$ cat src/rtl/mux_pkg.sv
// Shared sizing helpers for the pipelined mux tree.
// Latency: n/a (package only).
// Backpressure: n/a (package only).
package mux_pkg;

   // Number of input lanes for a given select width.
   function automatic int lanes(input int sel_w);
      return 1 << sel_w;
   endfunction

   // Number of lanes held in the register of level lvl (output side of that level).
   function automatic int lvl_lanes(input int sel_w, input int lvl);
      return 1 << (sel_w - 1 - lvl);
   endfunction

endpackage

$ cat src/rtl/mux_tree_stage.sv
// One level of the mux tree: halves the lane count using select bit LVL, then registers.
// Latency: 1 cycle.
// Backpressure: skid-free register slice; ready = empty or downstream ready.
module mux_tree_stage #(
   parameter int WIDTH = 8,
   parameter int SEL_W = 3,
   parameter int LVL   = 0,
   parameter int LANES = 2
) (
   input  logic                         clk,
   input  logic                         rst,
   input  logic                         i_up_vld,
   output logic                         o_up_rdy,
   input  logic [LANES*WIDTH-1:0]       i_up_dat,
   input  logic [SEL_W-1:0]             i_up_sel,
   input  logic                         i_up_last,
   output logic                         o_dn_vld,
   input  logic                         i_dn_rdy,
   output logic [(LANES/2)*WIDTH-1:0]   o_dn_dat,
   output logic [SEL_W-1:0]             o_dn_sel,
   output logic                         o_dn_last
);

   localparam int LO = LANES / 2;

   logic                      r_vld;
   logic [LO*WIDTH-1:0]       r_dat;
   logic [SEL_W-1:0]          r_sel;
   logic                      r_last;
   logic [LO*WIDTH-1:0]       w_mux;
   logic                      w_load;

   // Pairwise 2:1 muxes; bit LVL of the carried select picks odd or even lane.
   always_comb begin
      w_mux = '0;
      for (int j = 0; j < LO; j++) begin
         w_mux[j*WIDTH +: WIDTH] = i_up_sel[LVL] ? i_up_dat[(2*j+1)*WIDTH +: WIDTH]
                                                 : i_up_dat[(2*j)*WIDTH +: WIDTH];
      end
   end

   // An empty slot accepts even when downstream stalls, so bubbles collapse.
   assign o_up_rdy = !r_vld || i_dn_rdy;
   assign w_load   = i_up_vld && o_up_rdy;

   // Register slice: valid follows upstream whenever we are ready, payload loads only on a beat.
   always_ff @(posedge clk) begin
      if (rst) begin
         r_vld  <= 1'b0;
         r_dat  <= '0;
         r_sel  <= '0;
         r_last <= 1'b0;
      end else begin
         if (o_up_rdy) begin
            r_vld <= i_up_vld;
         end
         if (w_load) begin
            r_dat  <= w_mux;
            r_sel  <= i_up_sel;
            r_last <= i_up_last;
         end
      end
   end

   assign o_dn_vld  = r_vld;
   assign o_dn_dat  = r_dat;
   assign o_dn_sel  = r_sel;
   assign o_dn_last = r_last;

endmodule

$ cat src/rtl/mux_tree_pipe.sv
// Pipelined N:1 mux (N = 2**SEL_W) with optional round-robin auto-scan select.
// Latency: SEL_W cycles, one beat per cycle sustained.
// Backpressure: valid/ready; up to SEL_W beats buffered, in_ready comb from out_ready.
module mux_tree_pipe
   import mux_pkg::*;
#(
   parameter int WIDTH = 8,
   parameter int SEL_W = 3
) (
   input  logic                          clk,
   input  logic                          rst,
   input  logic [lanes(SEL_W)*WIDTH-1:0] din,
   input  logic [SEL_W-1:0]              sel,
   input  logic                          auto_en,
   input  logic                          in_valid,
   output logic                          in_ready,
   output logic [WIDTH-1:0]              dout,
   output logic [SEL_W-1:0]              out_sel,
   output logic                          out_last,
   output logic                          out_valid,
   input  logic                          out_ready
);

   localparam int N = lanes(SEL_W);

   logic [SEL_W-1:0] r_cnt;
   logic [SEL_W-1:0] w_sel_eff;
   logic             w_acc;

   // Per-level handshake and sideband; index k is the input of level k, SEL_W is the output.
   logic             w_vld  [0:SEL_W];
   logic             w_rdy  [0:SEL_W];
   logic             w_last [0:SEL_W];
   logic [SEL_W-1:0] w_sel  [0:SEL_W];

   assign w_sel_eff = auto_en ? r_cnt : sel;
   assign w_acc     = in_valid && in_ready;

   assign w_vld[0]     = in_valid;
   assign w_sel[0]     = w_sel_eff;
   assign w_last[0]    = auto_en && (w_sel_eff == SEL_W'(N - 1));
   assign w_rdy[SEL_W] = out_ready;
   assign in_ready     = w_rdy[0];

   genvar k;
   generate
      for (k = 0; k < SEL_W; k++) begin : g_lvl
         localparam int LI = 2 * lvl_lanes(SEL_W, k);

         logic [LI*WIDTH-1:0]     w_up_dat;
         logic [(LI/2)*WIDTH-1:0] w_dn_dat;

         if (k == 0) begin : g_head
            assign w_up_dat = din;
         end else begin : g_body
            assign w_up_dat = g_lvl[k-1].w_dn_dat;
         end

         mux_tree_stage #(
            .WIDTH (WIDTH),
            .SEL_W (SEL_W),
            .LVL   (k),
            .LANES (LI)
         ) u_stage (
            .clk       (clk),
            .rst       (rst),
            .i_up_vld  (w_vld[k]),
            .o_up_rdy  (w_rdy[k]),
            .i_up_dat  (w_up_dat),
            .i_up_sel  (w_sel[k]),
            .i_up_last (w_last[k]),
            .o_dn_vld  (w_vld[k+1]),
            .i_dn_rdy  (w_rdy[k+1]),
            .o_dn_dat  (w_dn_dat),
            .o_dn_sel  (w_sel[k+1]),
            .o_dn_last (w_last[k+1])
         );
      end
   endgenerate

   assign dout      = g_lvl[SEL_W-1].w_dn_dat;
   assign out_sel   = w_sel[SEL_W];
   assign out_last  = w_last[SEL_W];
   assign out_valid = w_vld[SEL_W];

   // Scan counter advances only on accepted auto-mode beats, wrapping N-1 -> 0.
   always_ff @(posedge clk) begin
      if (rst) begin
         r_cnt <= '0;
      end else if (w_acc && auto_en) begin
         r_cnt <= r_cnt + SEL_W'(1);
      end
   end

endmodule

$ cat config.mk
export PLATFORM = asap7
export DESIGN_NAME = mux_tree_pipe
export DESIGN_NICKNAME = d
export VERILOG_FILES = /design/src/rtl/mux_pkg.sv /design/src/rtl/mux_tree_stage.sv /design/src/rtl/mux_tree_pipe.sv
export SDC_FILE = /design/constraint.sdc
export NUM_CORES = 1
export LEC_CHECK = 0
export BUFFER_PORTS_ARGS = -buffer_cell BUFx2_ASAP7_75t_R
export CAP_MARGIN = 10
export CORE_AREA = 1 1 12.7 9.5
export CORNER = BC
export CTS_BUF_LIST = BUFx16f_ASAP7_75t_R
export CTS_CLUSTER_DIAMETER = 10
export DETAILED_ROUTE_END_ITERATION = 16
export DIE_AREA = 0 0 13.7 10.5
export MAX_ROUTING_LAYER = M5
export PLACE_DENSITY_LB_ADDON = 0.05
export SYNTH_ARGS = -nofsm -noshare
export SYNTH_HDL_FRONTEND = slang
export SYNTH_SLANG_ARGS = --single-unit
$ cat constraint.sdc
# times in ps, capacitances in fF
create_clock -name clk -period 270 [get_ports clk]
set_clock_uncertainty 10 [all_clocks]
set_input_delay 40.5 -clock clk [delete_from_list [all_inputs] [get_ports clk]]
set_output_delay 40.5 -clock clk [all_outputs]
set_load 1 [all_outputs]
**Word level (Yosys, flattened, before mapping)**

Index checks and enable logic that the tools add are counted.
Widths: inputs -> output; s select.

- Bits in registers: 74
- Bits of input ports: 72
- Output and inout bits: 14

- $add $sub $neg: 1
- Equality and inequality tests: 1
- Multiplexer cells: 8
- Reductions and logical operators: 11

Operators by type and width:

| cell | count |
|---|---|
| $mux 8 | 7 |
| $logic_and 1x1->1 | 5 |
| $add 3x1->3 const B | 1 |
| $eq 3x3->1 const B | 1 |
| $logic_not 1->1 | 3 |
| $logic_or 1x1->1 | 3 |
| $mux 3 | 1 |

**Longest topological paths before layout**

Gate-level depths: netlist of run 1.

- Depth after elaboration: 6
- Gate-level depth with buffers: 6

**Hierarchy**

From an unflattened synthesis of run 1, not the netlist that was laid out.

- Cell total of the unflattened synthesis: 463
- Area total of the unflattened synthesis: 55.812 um2

By module, submodules not included:

| module | times used | cells each | area an instance (um2) | sequential area each (um2) |
|---|---|---|---|---|
| mux_tree_stage at g_lvl[0].u_stage | 1 | 233 | 28.475 | 10.789 |
| mux_tree_stage at g_lvl[1].u_stage | 1 | 129 | 15.236 | 6.124 |
| mux_tree_stage at g_lvl[2].u_stage | 1 | 76 | 9.040 | 3.791 |
| mux_tree_pipe | 1 | 25 | 3.062 | 0.875 |

**Worst setup path after synthesis of run 1**

Ideal clock, no wire load.

- Path type: register -> register
- From: reg g_lvl[1].u_stage.r_vld
- To: reg g_lvl[0].u_stage.r_dat[20]
- Setup time: 15.1 ps
- Arrival: 157.3 ps
- Required time: 244.9 ps
- Path slack: 87.6 ps
- Stages on the path, launching flop included: 7
- Path buffers: 3
- Path through: DFFHQNx1 -> OR4x1 -> BUFx6f -> NAND2x2 -> BUFx6f -> BUFx12f -> OA31x2

- Word-level cells in the longest chain between the ends: 4

RTL lines:

| item | line | RTL |
|---|---|---|
| from (decl) | mux_tree_stage.sv:26 | `logic r_vld;` |
| from (signal assigned) | mux_tree_stage.sv:55 | `r_vld <= i_up_vld;` |
| $logic_not 1->1 | mux_tree_stage.sv:43 | `assign o_up_rdy = !r_vld \|\| i_dn_rdy;` |
| $logic_or 1x1->1 (2 in a row) | mux_tree_stage.sv:43 |  |
| net in_ready | mux_tree_pipe.sv:16 | `output logic in_ready,` |
| $logic_and 1x1->1 | mux_tree_stage.sv:44 | `assign w_load = i_up_vld && o_up_rdy;` |
| to (signal assigned) | mux_tree_stage.sv:58 | `r_dat <= w_mux;` |
| to (decl) | mux_tree_stage.sv:27 | `logic [LO*WIDTH-1:0] r_dat;` |

The timed path passes the listed nets, and every way through them passes these cells.
A chain may end at the register's enable or synchronous reset.

**Worst setup path in the final report of run 1**

- From: reg g_lvl[1].u_stage.r_vld
- To: reg g_lvl[0].u_stage.r_dat[26]

- Word-level cells in the longest chain between the ends: 4

RTL lines:

| item | line |
|---|---|
| $logic_not 1->1 | mux_tree_stage.sv:43 |
| $logic_or 1x1->1 (2 in a row) | mux_tree_stage.sv:43 |
| $logic_and 1x1->1 | mux_tree_stage.sv:44 |

Every way passes these cells.

==> results.json, run 1 <==
{
  "wl_m3_um": 428,
  "reg2reg_from": "g_lvl[1].u_stage.o_dn_vld",
  "p_comb_share_pct": 15.1,
  "die_w_um": 13.7,
  "post_cts_resized": 0,
  "insertion_delay_ps": 39,
  "rrSetupSlack_ps": 64,
  "synth.avg_cell_area_um2": 0.148,
  "dp.cells": 506,
  "synth_comb_area_leader": "compound AO/OA/AOI/OAI gates",
  "r2r_cells": 4,
  "synthCells": 388,
  "die_h_um": 10.5,
  "p_leak_nw": 39.6,
  "critical_path.startpoint_type": "flip-flop",
  "synthAdderAreaFrac_pct": 0,
  "place.gp.congestion": 0.570,
  "rows": 31,
  "hold_buffers": 0,
  "worstHoldPathType": "input port to flip-flop",
  "grt_pass1_wl_um": 1730,
  "yosys.area_share.xor_xnor_pct": 0.558,
  "power.density_nw_per_um2": 17700,
  "clk_root_buffer_cell": "BUFx16f",
  "overflow": 0,
  "slew_viol_final": 0,
  "cts_made_buffers": 9,
  "antenna_cells": 0,
  "worstPathArrival_ps": 221,
  "maxCapViolations": 0,
  "cts_sinks": 74,
  "port_buffers": 85,
  "cp_max_fo": 29,
  "synth_warnings": 1,
  "timing.rr.end": "g_lvl[0].u_stage.o_dn_dat[26]",
  "wirelength_um": 1050,
  "fin_crit_ps": 206,
  "drive_gt1_share_pct": 53.2,
  "wl_per_cell_um": 2.02,
  "post-route-util_pct": 68.1,
  "p_int_w": 0.000888,
  "grt_max_degree": 37,
  "cts_buffer_depth": 2,
  "tightest_slew_ps": 96.6,
  "track_usage_pct": 12.0,
  "postCtsSetupBuffers": 0,
  "min_to": "g_lvl[0].u_stage.o_dn_vld",
  "hold_viol_final": 0,
  "htreeDepth": 3,
  "tns_ps": 0,
  "fmax_mhz": 4860,
  "synth_compound_area_share_pct": 41.5,
  "setup_viol": 0,
  "path_cells": "OR4x1 > NAND2x2 > BUFx6f > OA31x2",
  "netSwitchingFraction_pct": 24.4,
  "dieArea_um2": 144,
  "place_hpwl_um": 791,
  "worstHoldPathCells": 3,
  "drc": 0,
  "vias": 3813,
  "layout.nets": 527,
  "slowest_stage": "OR4x1",
  "cp.buffers_inverters": 1,
  "detail-route-antenna-nets": 0,
  "drt_first_pass_iters": 4,
  "worstSetupPathType": "flip-flop to flip-flop",
  "post_layout_nonfiller_instances": 521,
  "status": "finished, final reports clean",
  "m2_length_um": 494,
  "ios": 86,
  "cts_tree": "built",
  "area_growth_pct": 15.8,
  "grt_pass1_vias": 3630,
  "pwr-share-seq_pct": 40.2,
  "dr.max_layer_used": "M5",
  "synth_ff_type": "DFFHQNx1",
  "coreArea_um2": 97.6,
  "fin_crit_sh_pct": 76.2,
  "worst_ep_required_time_ps": 285,
  "cp-end-kind": "flip-flop",
  "holdCritStartpoint": "in_valid",
  "ys_seq_area_share_pct": 37.6,
  "async_reset_ff_share_pct": 0,
  "syn-cell-area_um2": 57.4,
  "initial_core_util_pct": 58.8,
  "whs_ps": 15.1,
  "netlist-cell-type-count": 26,
  "slew_headroom_pct": 69.8,
  "ys_seq_elements": 74,
  "viasPerCell": 7.32,
  "cts.reportedPaths.clkPinSlew_ps": 8,
  "max_stage_delay_ps": 45,
  "critical-path-top-delay-family": "simple AND/OR/NAND/NOR gates",
  "yosys.area_share.simple_pct": 12.6,
  "fillCellCount": 497,
  "pwr-share-clk_pct": 44.7,
  "vdd_drop_max_v": 0.00643,
  "drt_iter0_drc": 101,
  "wl_m4_um": 79,
  "p_switching_w": 0.000287,
  "synth.net_count": 460,
  "rsz0062_at_grt": "no"
}
## how the worst max path moves through the flow
stage	startpoint	endpoint	slack, ps	cells past startpoint
after global placement	rst	g_lvl[2].u_stage.o_dn_sel[2]	53	4
after detailed placement	rst	g_lvl[2].u_stage.o_dn_sel[2]	53	4
after global routing	g_lvl[1].u_stage.o_dn_vld	r_cnt[1]	56	5
after floorplan	g_lvl[1].u_stage.o_dn_vld	g_lvl[0].u_stage.o_dn_dat[20]	88	6
after CTS	g_lvl[1].u_stage.o_dn_vld	g_lvl[0].u_stage.o_dn_dat[29]	68	4
final	g_lvl[1].u_stage.o_dn_vld	g_lvl[0].u_stage.o_dn_dat[26]	64	4
## synth_stat cells, drive strengths merged, types with 7 or more instances
master / number / area (µm²)
AND3: 33 / 2.89
AOI21: 35 / 4.08
OA21: 33 / 3.37
OA211: 35 / 4.08
AND2: 8 / 0.758
OA31: 32 / 7.00
DFFHQN: 74 / 21.6
OR2: 25 / 2.19
AO21: 7 / 0.612
INV: 28 / 1.22
NAND2: 8 / 0.816
BUF: 36 / 3.28
AOI211: 26 / 4.55
## area by class of cell
class	instances	area (µm²)	area share, %
multi-input cells	250	31.4	47.2
flip-flops and latches	74	21.6	32.4
repair buffers	92	6.98	10.5
clock buffers	10	3.21	4.82
well taps	62	1.81	2.72
inverters	28	1.22	1.84
clock inverters	5	0.335	0.504
## per-stage QoR
step / cell area (µm²) / total power (W) / setup WS, ps
floorplan: 57.4 / 0.000624 / 87.6
global placement: 63.0 / 0.000657 / 53.0
detailed placement: 63.0 / 0.000659 / 53.1
CTS: 66.5 / 0.00118 / 68.0
global route: 66.5 / 0.00120 / 56.3
finish: 66.5 / 0.00117 / 64.2
## registers in the layout, summed over array words and instances (netlist names)
signal                   flops
g_lvl.u_stage.o_dn_sel       9
r_cnt                        3
g_lvl.u_stage.o_dn_vld       3
g_lvl.u_stage.o_dn_dat      56
g_lvl.u_stage.o_dn_last      3
## power by group through the flow
stage | Sequential [W] | Combinational (W) | Clock (W)
after floorplan | 0.000477 | 0.000147 | 0
after global placement | 0.000482 | 0.000176 | 0
after detailed placement | 0.000482 | 0.000177 | 0
after CTS | 0.000473 | 0.000178 | 0.000529
after global routing | 0.000473 | 0.000185 | 0.000543
final | 0.000472 | 0.000177 | 0.000525
## cells in the final DEF (no fill, tap or decap), types with 10 or more instances in the layout
cell	count
OR2x2	25
DFFHQNx1	74
OA31x2	32
AND3x1	33
BUFx16f	10
OA21x2	33
INVx1	29
BUFx2	85
OA211x2	35
AOI211x1	26
AOI21x1	35
## logic make-up (layout without fill, tap and decap cells)
kind of cell,Yosys count,count (layout)
compound gates,169,169
simple gates,79,79
flops,74,74
buf+inv,64,135
xor+xnor,2,2
## tightest hold or removal path: stages
cell and delay, ps:
BUFx2 15, INVx1 8, AOI21x1 7
## routing by layer
metal / GRT usage, % / up-vias
M1: - / 1540
M2: 24.4 / 2021
M3: 15.1 / 200
M4: 2.74 / 52
M5: 3.09 / 0
M6: - / 0
M7: - / -
Power figures use the tool's default switching activity.
==> run 2, diff against run 1 <==
Settings changed: CORE_AREA 1 1 12.7 9.5 to 1 1 13.3 9.8, DIE_AREA 0 0 13.7 10.5 to 0 0 14.3 10.8.
Clock period 270 ps to 190 ps, I/O delays scaled along.
==> run 2 against run 1 <==
Critical path depth is 1 lower. Cell count rose by 2.9%. Flip-flop and latch count did not move. Largest cell class unchanged. Largest power group unchanged.
==> results.json, run 2 (synthesis gave the netlist of run 1 again) <==
{
  "status": "finished, final reports clean",
  "grt_pass1_wl_um": 1770,
  "ios": 86,
  "drt_iter0_drc": 31,
  "cts_made_buffers": 9,
  "post-route-util_pct": 64.2,
  "path_cells": "OR4x1 > BUFx3 > BUFx2",
  "drc": 0,
  "fmax_mhz": 5430,
  "wl_per_cell_um": 1.99,
  "worstHoldPathType": "input port to flip-flop",
  "p_int_w": 0.00128,
  "viasPerCell": 7.08,
  "timing.rr.end": "g_lvl[0].u_stage.o_dn_dat[26]",
  "area_growth_pct": 18.5,
  "clk_root_buffer_cell": "BUFx16f",
  "htreeDepth": 3,
  "p_switching_w": 0.000427,
  "p_total_w": 0.00170,
  "tns_ps": 0,
  "layout.nets": 539,
  "pwr-share-clk_pct": 45.3,
  "fin_area_um2": 68.0,
  "initial_core_util_pct": 54.2,
  "min_to": "g_lvl[0].u_stage.o_dn_vld",
  "port_buffers": 85,
  "track_usage_pct": 11.6,
  "setup_viol": 0,
  "critical_path.startpoint_type": "flip-flop",
  "p_comb_share_pct": 15.3,
  "drive_gt1_share_pct": 54.7,
  "slew_headroom_pct": 71.2,
  "holdCritStartpoint": "in_valid",
  "final_common_cell": "BUFx2",
  "power.density_nw_per_um2": 25000,
  "dieArea_um2": 154,
  "die_w_um": 14.3,
  "fin_crit_sh_pct": 96.9,
  "cp.buffers_inverters": 2,
  "worstHoldPathCells": 3,
  "die_h_um": 10.8,
  "p_leak_nw": 41.4,
  "worstSetupPathType": "flip-flop to output port",
  "fillCellCount": 556,
  "max_stage_delay_ps": 37,
  "fin_crit_ps": 184,
  "grt_max_degree": 42,
  "cts_buffer_depth": 2,
  "reg2reg_from": "r_cnt[0]",
  "largest_reg_flops": 56,
  "multi_input_area_um2": 31.4,
  "vdd_drop_max_v": 0.00912,
  "seqCellArea_um2": 21.6,
  "overflow": 0,
  "slew_viol_final": 0,
  "place.gp.congestion": 0.578,
  "post_layout_nonfiller_instances": 536,
  "drt_first_pass_iters": 4,
  "r2r_cells": 4,
  "critical-path-top-delay-family": "flip-flops",
  "cp_max_fo": 5,
  "final_cell_mix": "BUFx2 (85), DFFHQNx1 (74), AOI21x1 (35), OA211x2 (35)",
  "slowest_stage": "DFFHQNx1",
  "place_hpwl_um": 802,
  "dp.cells": 518,
  "grt_pass1_vias": 3729,
  "maxCapViolations": 0,
  "antenna_cells": 0,
  "tightest_slew_ps": 92.0,
  "coreArea_um2": 106,
  "vias": 3796,
  "cts_sinks": 74,
  "cts_tree": "built",
  "pwr-share-seq_pct": 39.4,
  "worst_ep_required_time_ps": 152,
  "rows": 32,
  "detail-route-antenna-nets": 0,
  "worstPathArrival_ps": 146,
  "cts.reportedPaths.clkPinSlew_ps": 9,
  "wirelength_um": 1070,
  "rrSetupSlack_ps": 8,
  "post_cts_resized": 0,
  "rsz0062_at_grt": "no",
  "netSwitchingFraction_pct": 25.1,
  "hold_viol_final": 0,
  "place_area_um2": 64.2,
  "cp-end-kind": "output port",
  "insertion_delay_ps": 37
}
==> run 2: metrics by stage <==
step / hold slack [ps] / setup WS, ps
2_1_floorplan: 20.2 / 7.60
3_3_place_gp: 29.3 / 7.28
3_5_place_dp: 29.2 / 6.63
4_1_cts: 0.585 / 3.25
5_1_grt: 2.39 / 0.498
6_report: 2.49 / 5.84
==> run 2: worst register-to-register path: cells and delay by family, from the launching register on <==
kind,cells,stage delay [ps]
AOI/OAI and AO/OA,2,59
and+or+nand+nor,1,48
DFF,1,38
buffers and inverters,1,15
==> run 2: power by group through the flow <==
stage	clock, W	sequential (W)	combinational (W)
after floorplan	0	0.000678	0.000210
after global placement	0	0.000684	0.000259
after detailed placement	0	0.000684	0.000261
after CTS	0.000778	0.000671	0.000261
after global routing	0.000799	0.000672	0.000273
final	0.000771	0.000671	0.000261
==> run 2: worst max-delay path by stage <==
stage	startpoint	to	slack [ps]	cells after the start
after floorplan	g_lvl[1].u_stage.o_dn_vld	g_lvl[0].u_stage.o_dn_dat[20]	8	6
after global placement	out_ready	r_cnt[2]	7	6
after detailed placement	out_ready	r_cnt[2]	7	6
after CTS	g_lvl[0].u_stage.o_dn_vld	in_ready	3	3
after global routing	g_lvl[0].u_stage.o_dn_vld	in_ready	0.5	3
final	g_lvl[0].u_stage.o_dn_vld	in_ready	6	3
==> run 2: area by class of cell <==
cell class | count | share of cell area (%)
clock buffers | 10 | 4.71
clock inverters | 6 | 0.707
inverters | 28 | 1.80
multi-input cells | 250 | 46.1
flip-flops and latches | 74 | 31.7
well taps | 64 | 2.74
repair buffers | 104 | 12.2
==> run 2: per-layer routing <==
layer  GRT usage, %  wire, µm  up-vias
M7                -         0        -
M6                -         0        0
M5             3.07        44        0
M4             2.90        62       53
M3             14.7       444      174
M2             23.2       518     2004
M1                -         -     1565
==> run 2: what timing repair did <==
item,CTS,global route
setup endpoints to repair,0,1
setup buffers,0,2
hold buffers,0,0
==> run 3, diff against run 2 <==
Settings changed: ABC_AREA set to 1, CORE_AREA 1 1 13.3 9.8 to 1 1 14.2 10.5, DIE_AREA 0 0 14.3 10.8 to 0 0 15.2 11.5.
==> run 3 against run 2 <==
Flip-flop and latch count is the same. Power grew 7.6%. Register-to-register slack gained 8 ps. Cell count grew 36%. Sequential share of layout area shrank 4.9 points. Non-clock buffer count grew 13. First-iteration DRC count grew to 3.2 times the previous value. Design area grew 18%.
==> results.json, run 3 <==
{
  "post-route-util_pct": 66.8,
  "maxCapViolations": 0,
  "setup_viol": 0,
  "rows": 34,
  "worstPathArrival_ps": 144,
  "drc": 0,
  "wirelength_um": 1150,
  "yosys.area.top_type": "DFFHQNx1",
  "final_cell_mix": "BUFx2 (87), NAND2x1 (81), NOR2x1 (78)",
  "synth.area.top_cells": "DFFHQNx1 (31%), OAI21x1 (12%), NAND2x1 (10%)",
  "seqCellArea_um2": 21.6,
  "tightest_slew_ps": 111,
  "antenna_cells": 0,
  "m2_length_um": 491,
  "largest_reg_flops": 56,
  "fillCellCount": 649,
  "grt_pass1_vias": 4540,
  "synth.avg_cell_area_um2": 0.122,
  "synth_warnings": 1,
  "syn-cell-area_um2": 69.2,
  "worst_ep_required_time_ps": 152,
  "cts_tree": "built",
  "ys_seq_area_share_pct": 31.2,
  "synthCells": 567,
  "wl_m3_um": 536,
  "slew_headroom_pct": 65.3,
  "hold_viol_final": 0,
  "insertion_delay_ps": 37,
  "coreArea_um2": 120,
  "cts_buffer_depth": 2,
  "port_buffers": 85,
  "cts_sinks": 74,
  "die_h_um": 11.5,
  "cts_made_buffers": 9,
  "synth_most_common_cell": "NAND2x1",
  "initial_core_util_pct": 57.5,
  "dp.cells": 708,
  "async_reset_ff_share_pct": 0,
  "die_w_um": 15.2,
  "drt_iter0_drc": 100,
  "p_total_w": 0.00183,
  "fin_crit_ps": 183,
  "area_growth_pct": 16.2,
  "final_common_cell": "BUFx2",
  "grt_pass1_wl_um": 2010,
  "slew_viol_final": 0,
  "synth.net_count": 639,
  "critical_path.startpoint_type": "flip-flop",
  "overflow": 0,
  "clk_root_buffer_cell": "BUFx16f",
  "worstSetupPathType": "flip-flop to output port",
  "tns_ps": 0,
  "p_leak_nw": 50.5,
  "worstHoldPathType": "input port to flip-flop",
  "vdd_drop_max_v": 0.0101,
  "cp-end-kind": "output port",
  "dieArea_um2": 175,
  "fin_crit_sh_pct": 96.3,
  "viasPerCell": 6.21,
  "wl_m4_um": 70,
  "drt_first_pass_iters": 2,
  "fmax_mhz": 5470,
  "netlist-cell-type-count": 23,
  "multi_input_area_um2": 39.7,
  "synth_ff_type": "DFFHQNx1",
  "synth_common_cells": "NAND2x1 (81), NOR2x1 (78), INVx1 (77)",
  "fin_area_um2": 80.4,
  "ios": 86,
  "detail-route-antenna-nets": 0,
  "place.gp.congestion": 0.560,
  "power.density_nw_per_um2": 22800,
  "wl_per_cell_um": 1.58,
  "ys_seq_elements": 74,
  "place_hpwl_um": 925,
  "synth_top_area_share_pct": 31.2,
  "layout.nets": 727,
  "place_area_um2": 76.3,
  "cts.reportedPaths.clkPinSlew_ps": 9,
  "post_layout_nonfiller_instances": 728,
  "status": "finished, final reports clean",
  "cp_max_fo": 3,
  "htreeDepth": 3,
  "vias": 4523,
  "grt_max_degree": 34,
  "drive_gt1_share_pct": 29.5,
  "rsz0062_at_grt": "no",
  "track_usage_pct": 11.1
}
-- run 3: changes by cell type in the layout (fill, tap and decap cells not counted), sizes merged, moves of 33 or more --
cell / before / now
NOR2: 0 / 98
NAND2: 8 / 85
OAI21: 0 / 70
INV: 34 / 85
OA211: 35 / 0
AND3: 33 / 0
-- run 3: metal layers --
metal / GRT usage, % / vias to the layer above / part of all wire (%)
M1: - / 1942 / -
M2: 20.6 / 2368 / 43
M3: 16.3 / 161 / 47
M4: 2.64 / 52 / 6.1
M5: 2.25 / 0 / 4.3
M6: - / 0 / 0
M7: - / - / 0
-- run 3: cell type report --
type	instances	area share, %
Multi-Input combinational cell	373	49.4
Sequential cell	74	26.8
Timing Repair Buffer	117	12.0
Inverter	80	4.55
Clock buffer	11	4.39
Tap cell	68	2.47
Clock inverter	5	0.363
-- run 3: timing repair --
| item | in CTS | in global routing |
|---|---|---|
| setup buffers | 1 | 1 |
| resized for setup | 0 | 0 |
| pin swaps | 0 | 2 |
| setup endpoints to repair | 1 | 1 |
| endpoints found under the hold margin | 3 | 0 |
| hold buffers | 2 | 0 |
-- run 3: power by group --
part	switching [W]	total (W)	internal, W
Sequential	0.0000238	0.000663	0.000639
Clock	0.000266	0.000798	0.000532
Combinational	0.000215	0.000371	0.000156
-- run 3: critical path, stage by stage, from the launching register on --
cell and delay, ps:
DFFHQNx1 44, NOR2x2 14, NAND2x2 16, NOR2x1 12, INVx1 7, BUFx2 13
-- run 3: path summary, 6_finish.rpt --
kind,start,endpoint,slack (ps),cells past startpoint
max,g_lvl[2].u_stage.o_dn_vld,in_ready,7,5
min,rst,g_lvl[0].u_stage.o_dn_last,4,3
min reg2reg,g_lvl[2].u_stage.o_dn_sel[0],g_lvl[2].u_stage.o_dn_sel[0],26,1
max reg2reg,g_lvl[2].u_stage.o_dn_vld,g_lvl[0].u_stage.o_dn_dat[25],16,6
-- run 3: cells by family after synthesis --
| group | count (synthesis) | share of synthesized area, % |
|---|---|---|
| buffers and inverters | 120 | 11.5 |
| DFF | 74 | 31.2 |
| and+or+nand+nor | 225 | 34.0 |
| AOI/OAI and AO/OA | 148 | 23.3 |
-- run 3: through the flow --
| stage | hold WS (ps) | worst slack [ps] |
|---|---|---|
| after CTS | 2.81 | 4.42 |
| after detailed placement | 26.3 | 8.93 |
| after global routing | 4.56 | 0.120 |
| after floorplan | 23.7 | 16.2 |
| final | 4.39 | 7.06 |
| after global placement | 26.0 | 11.2 |
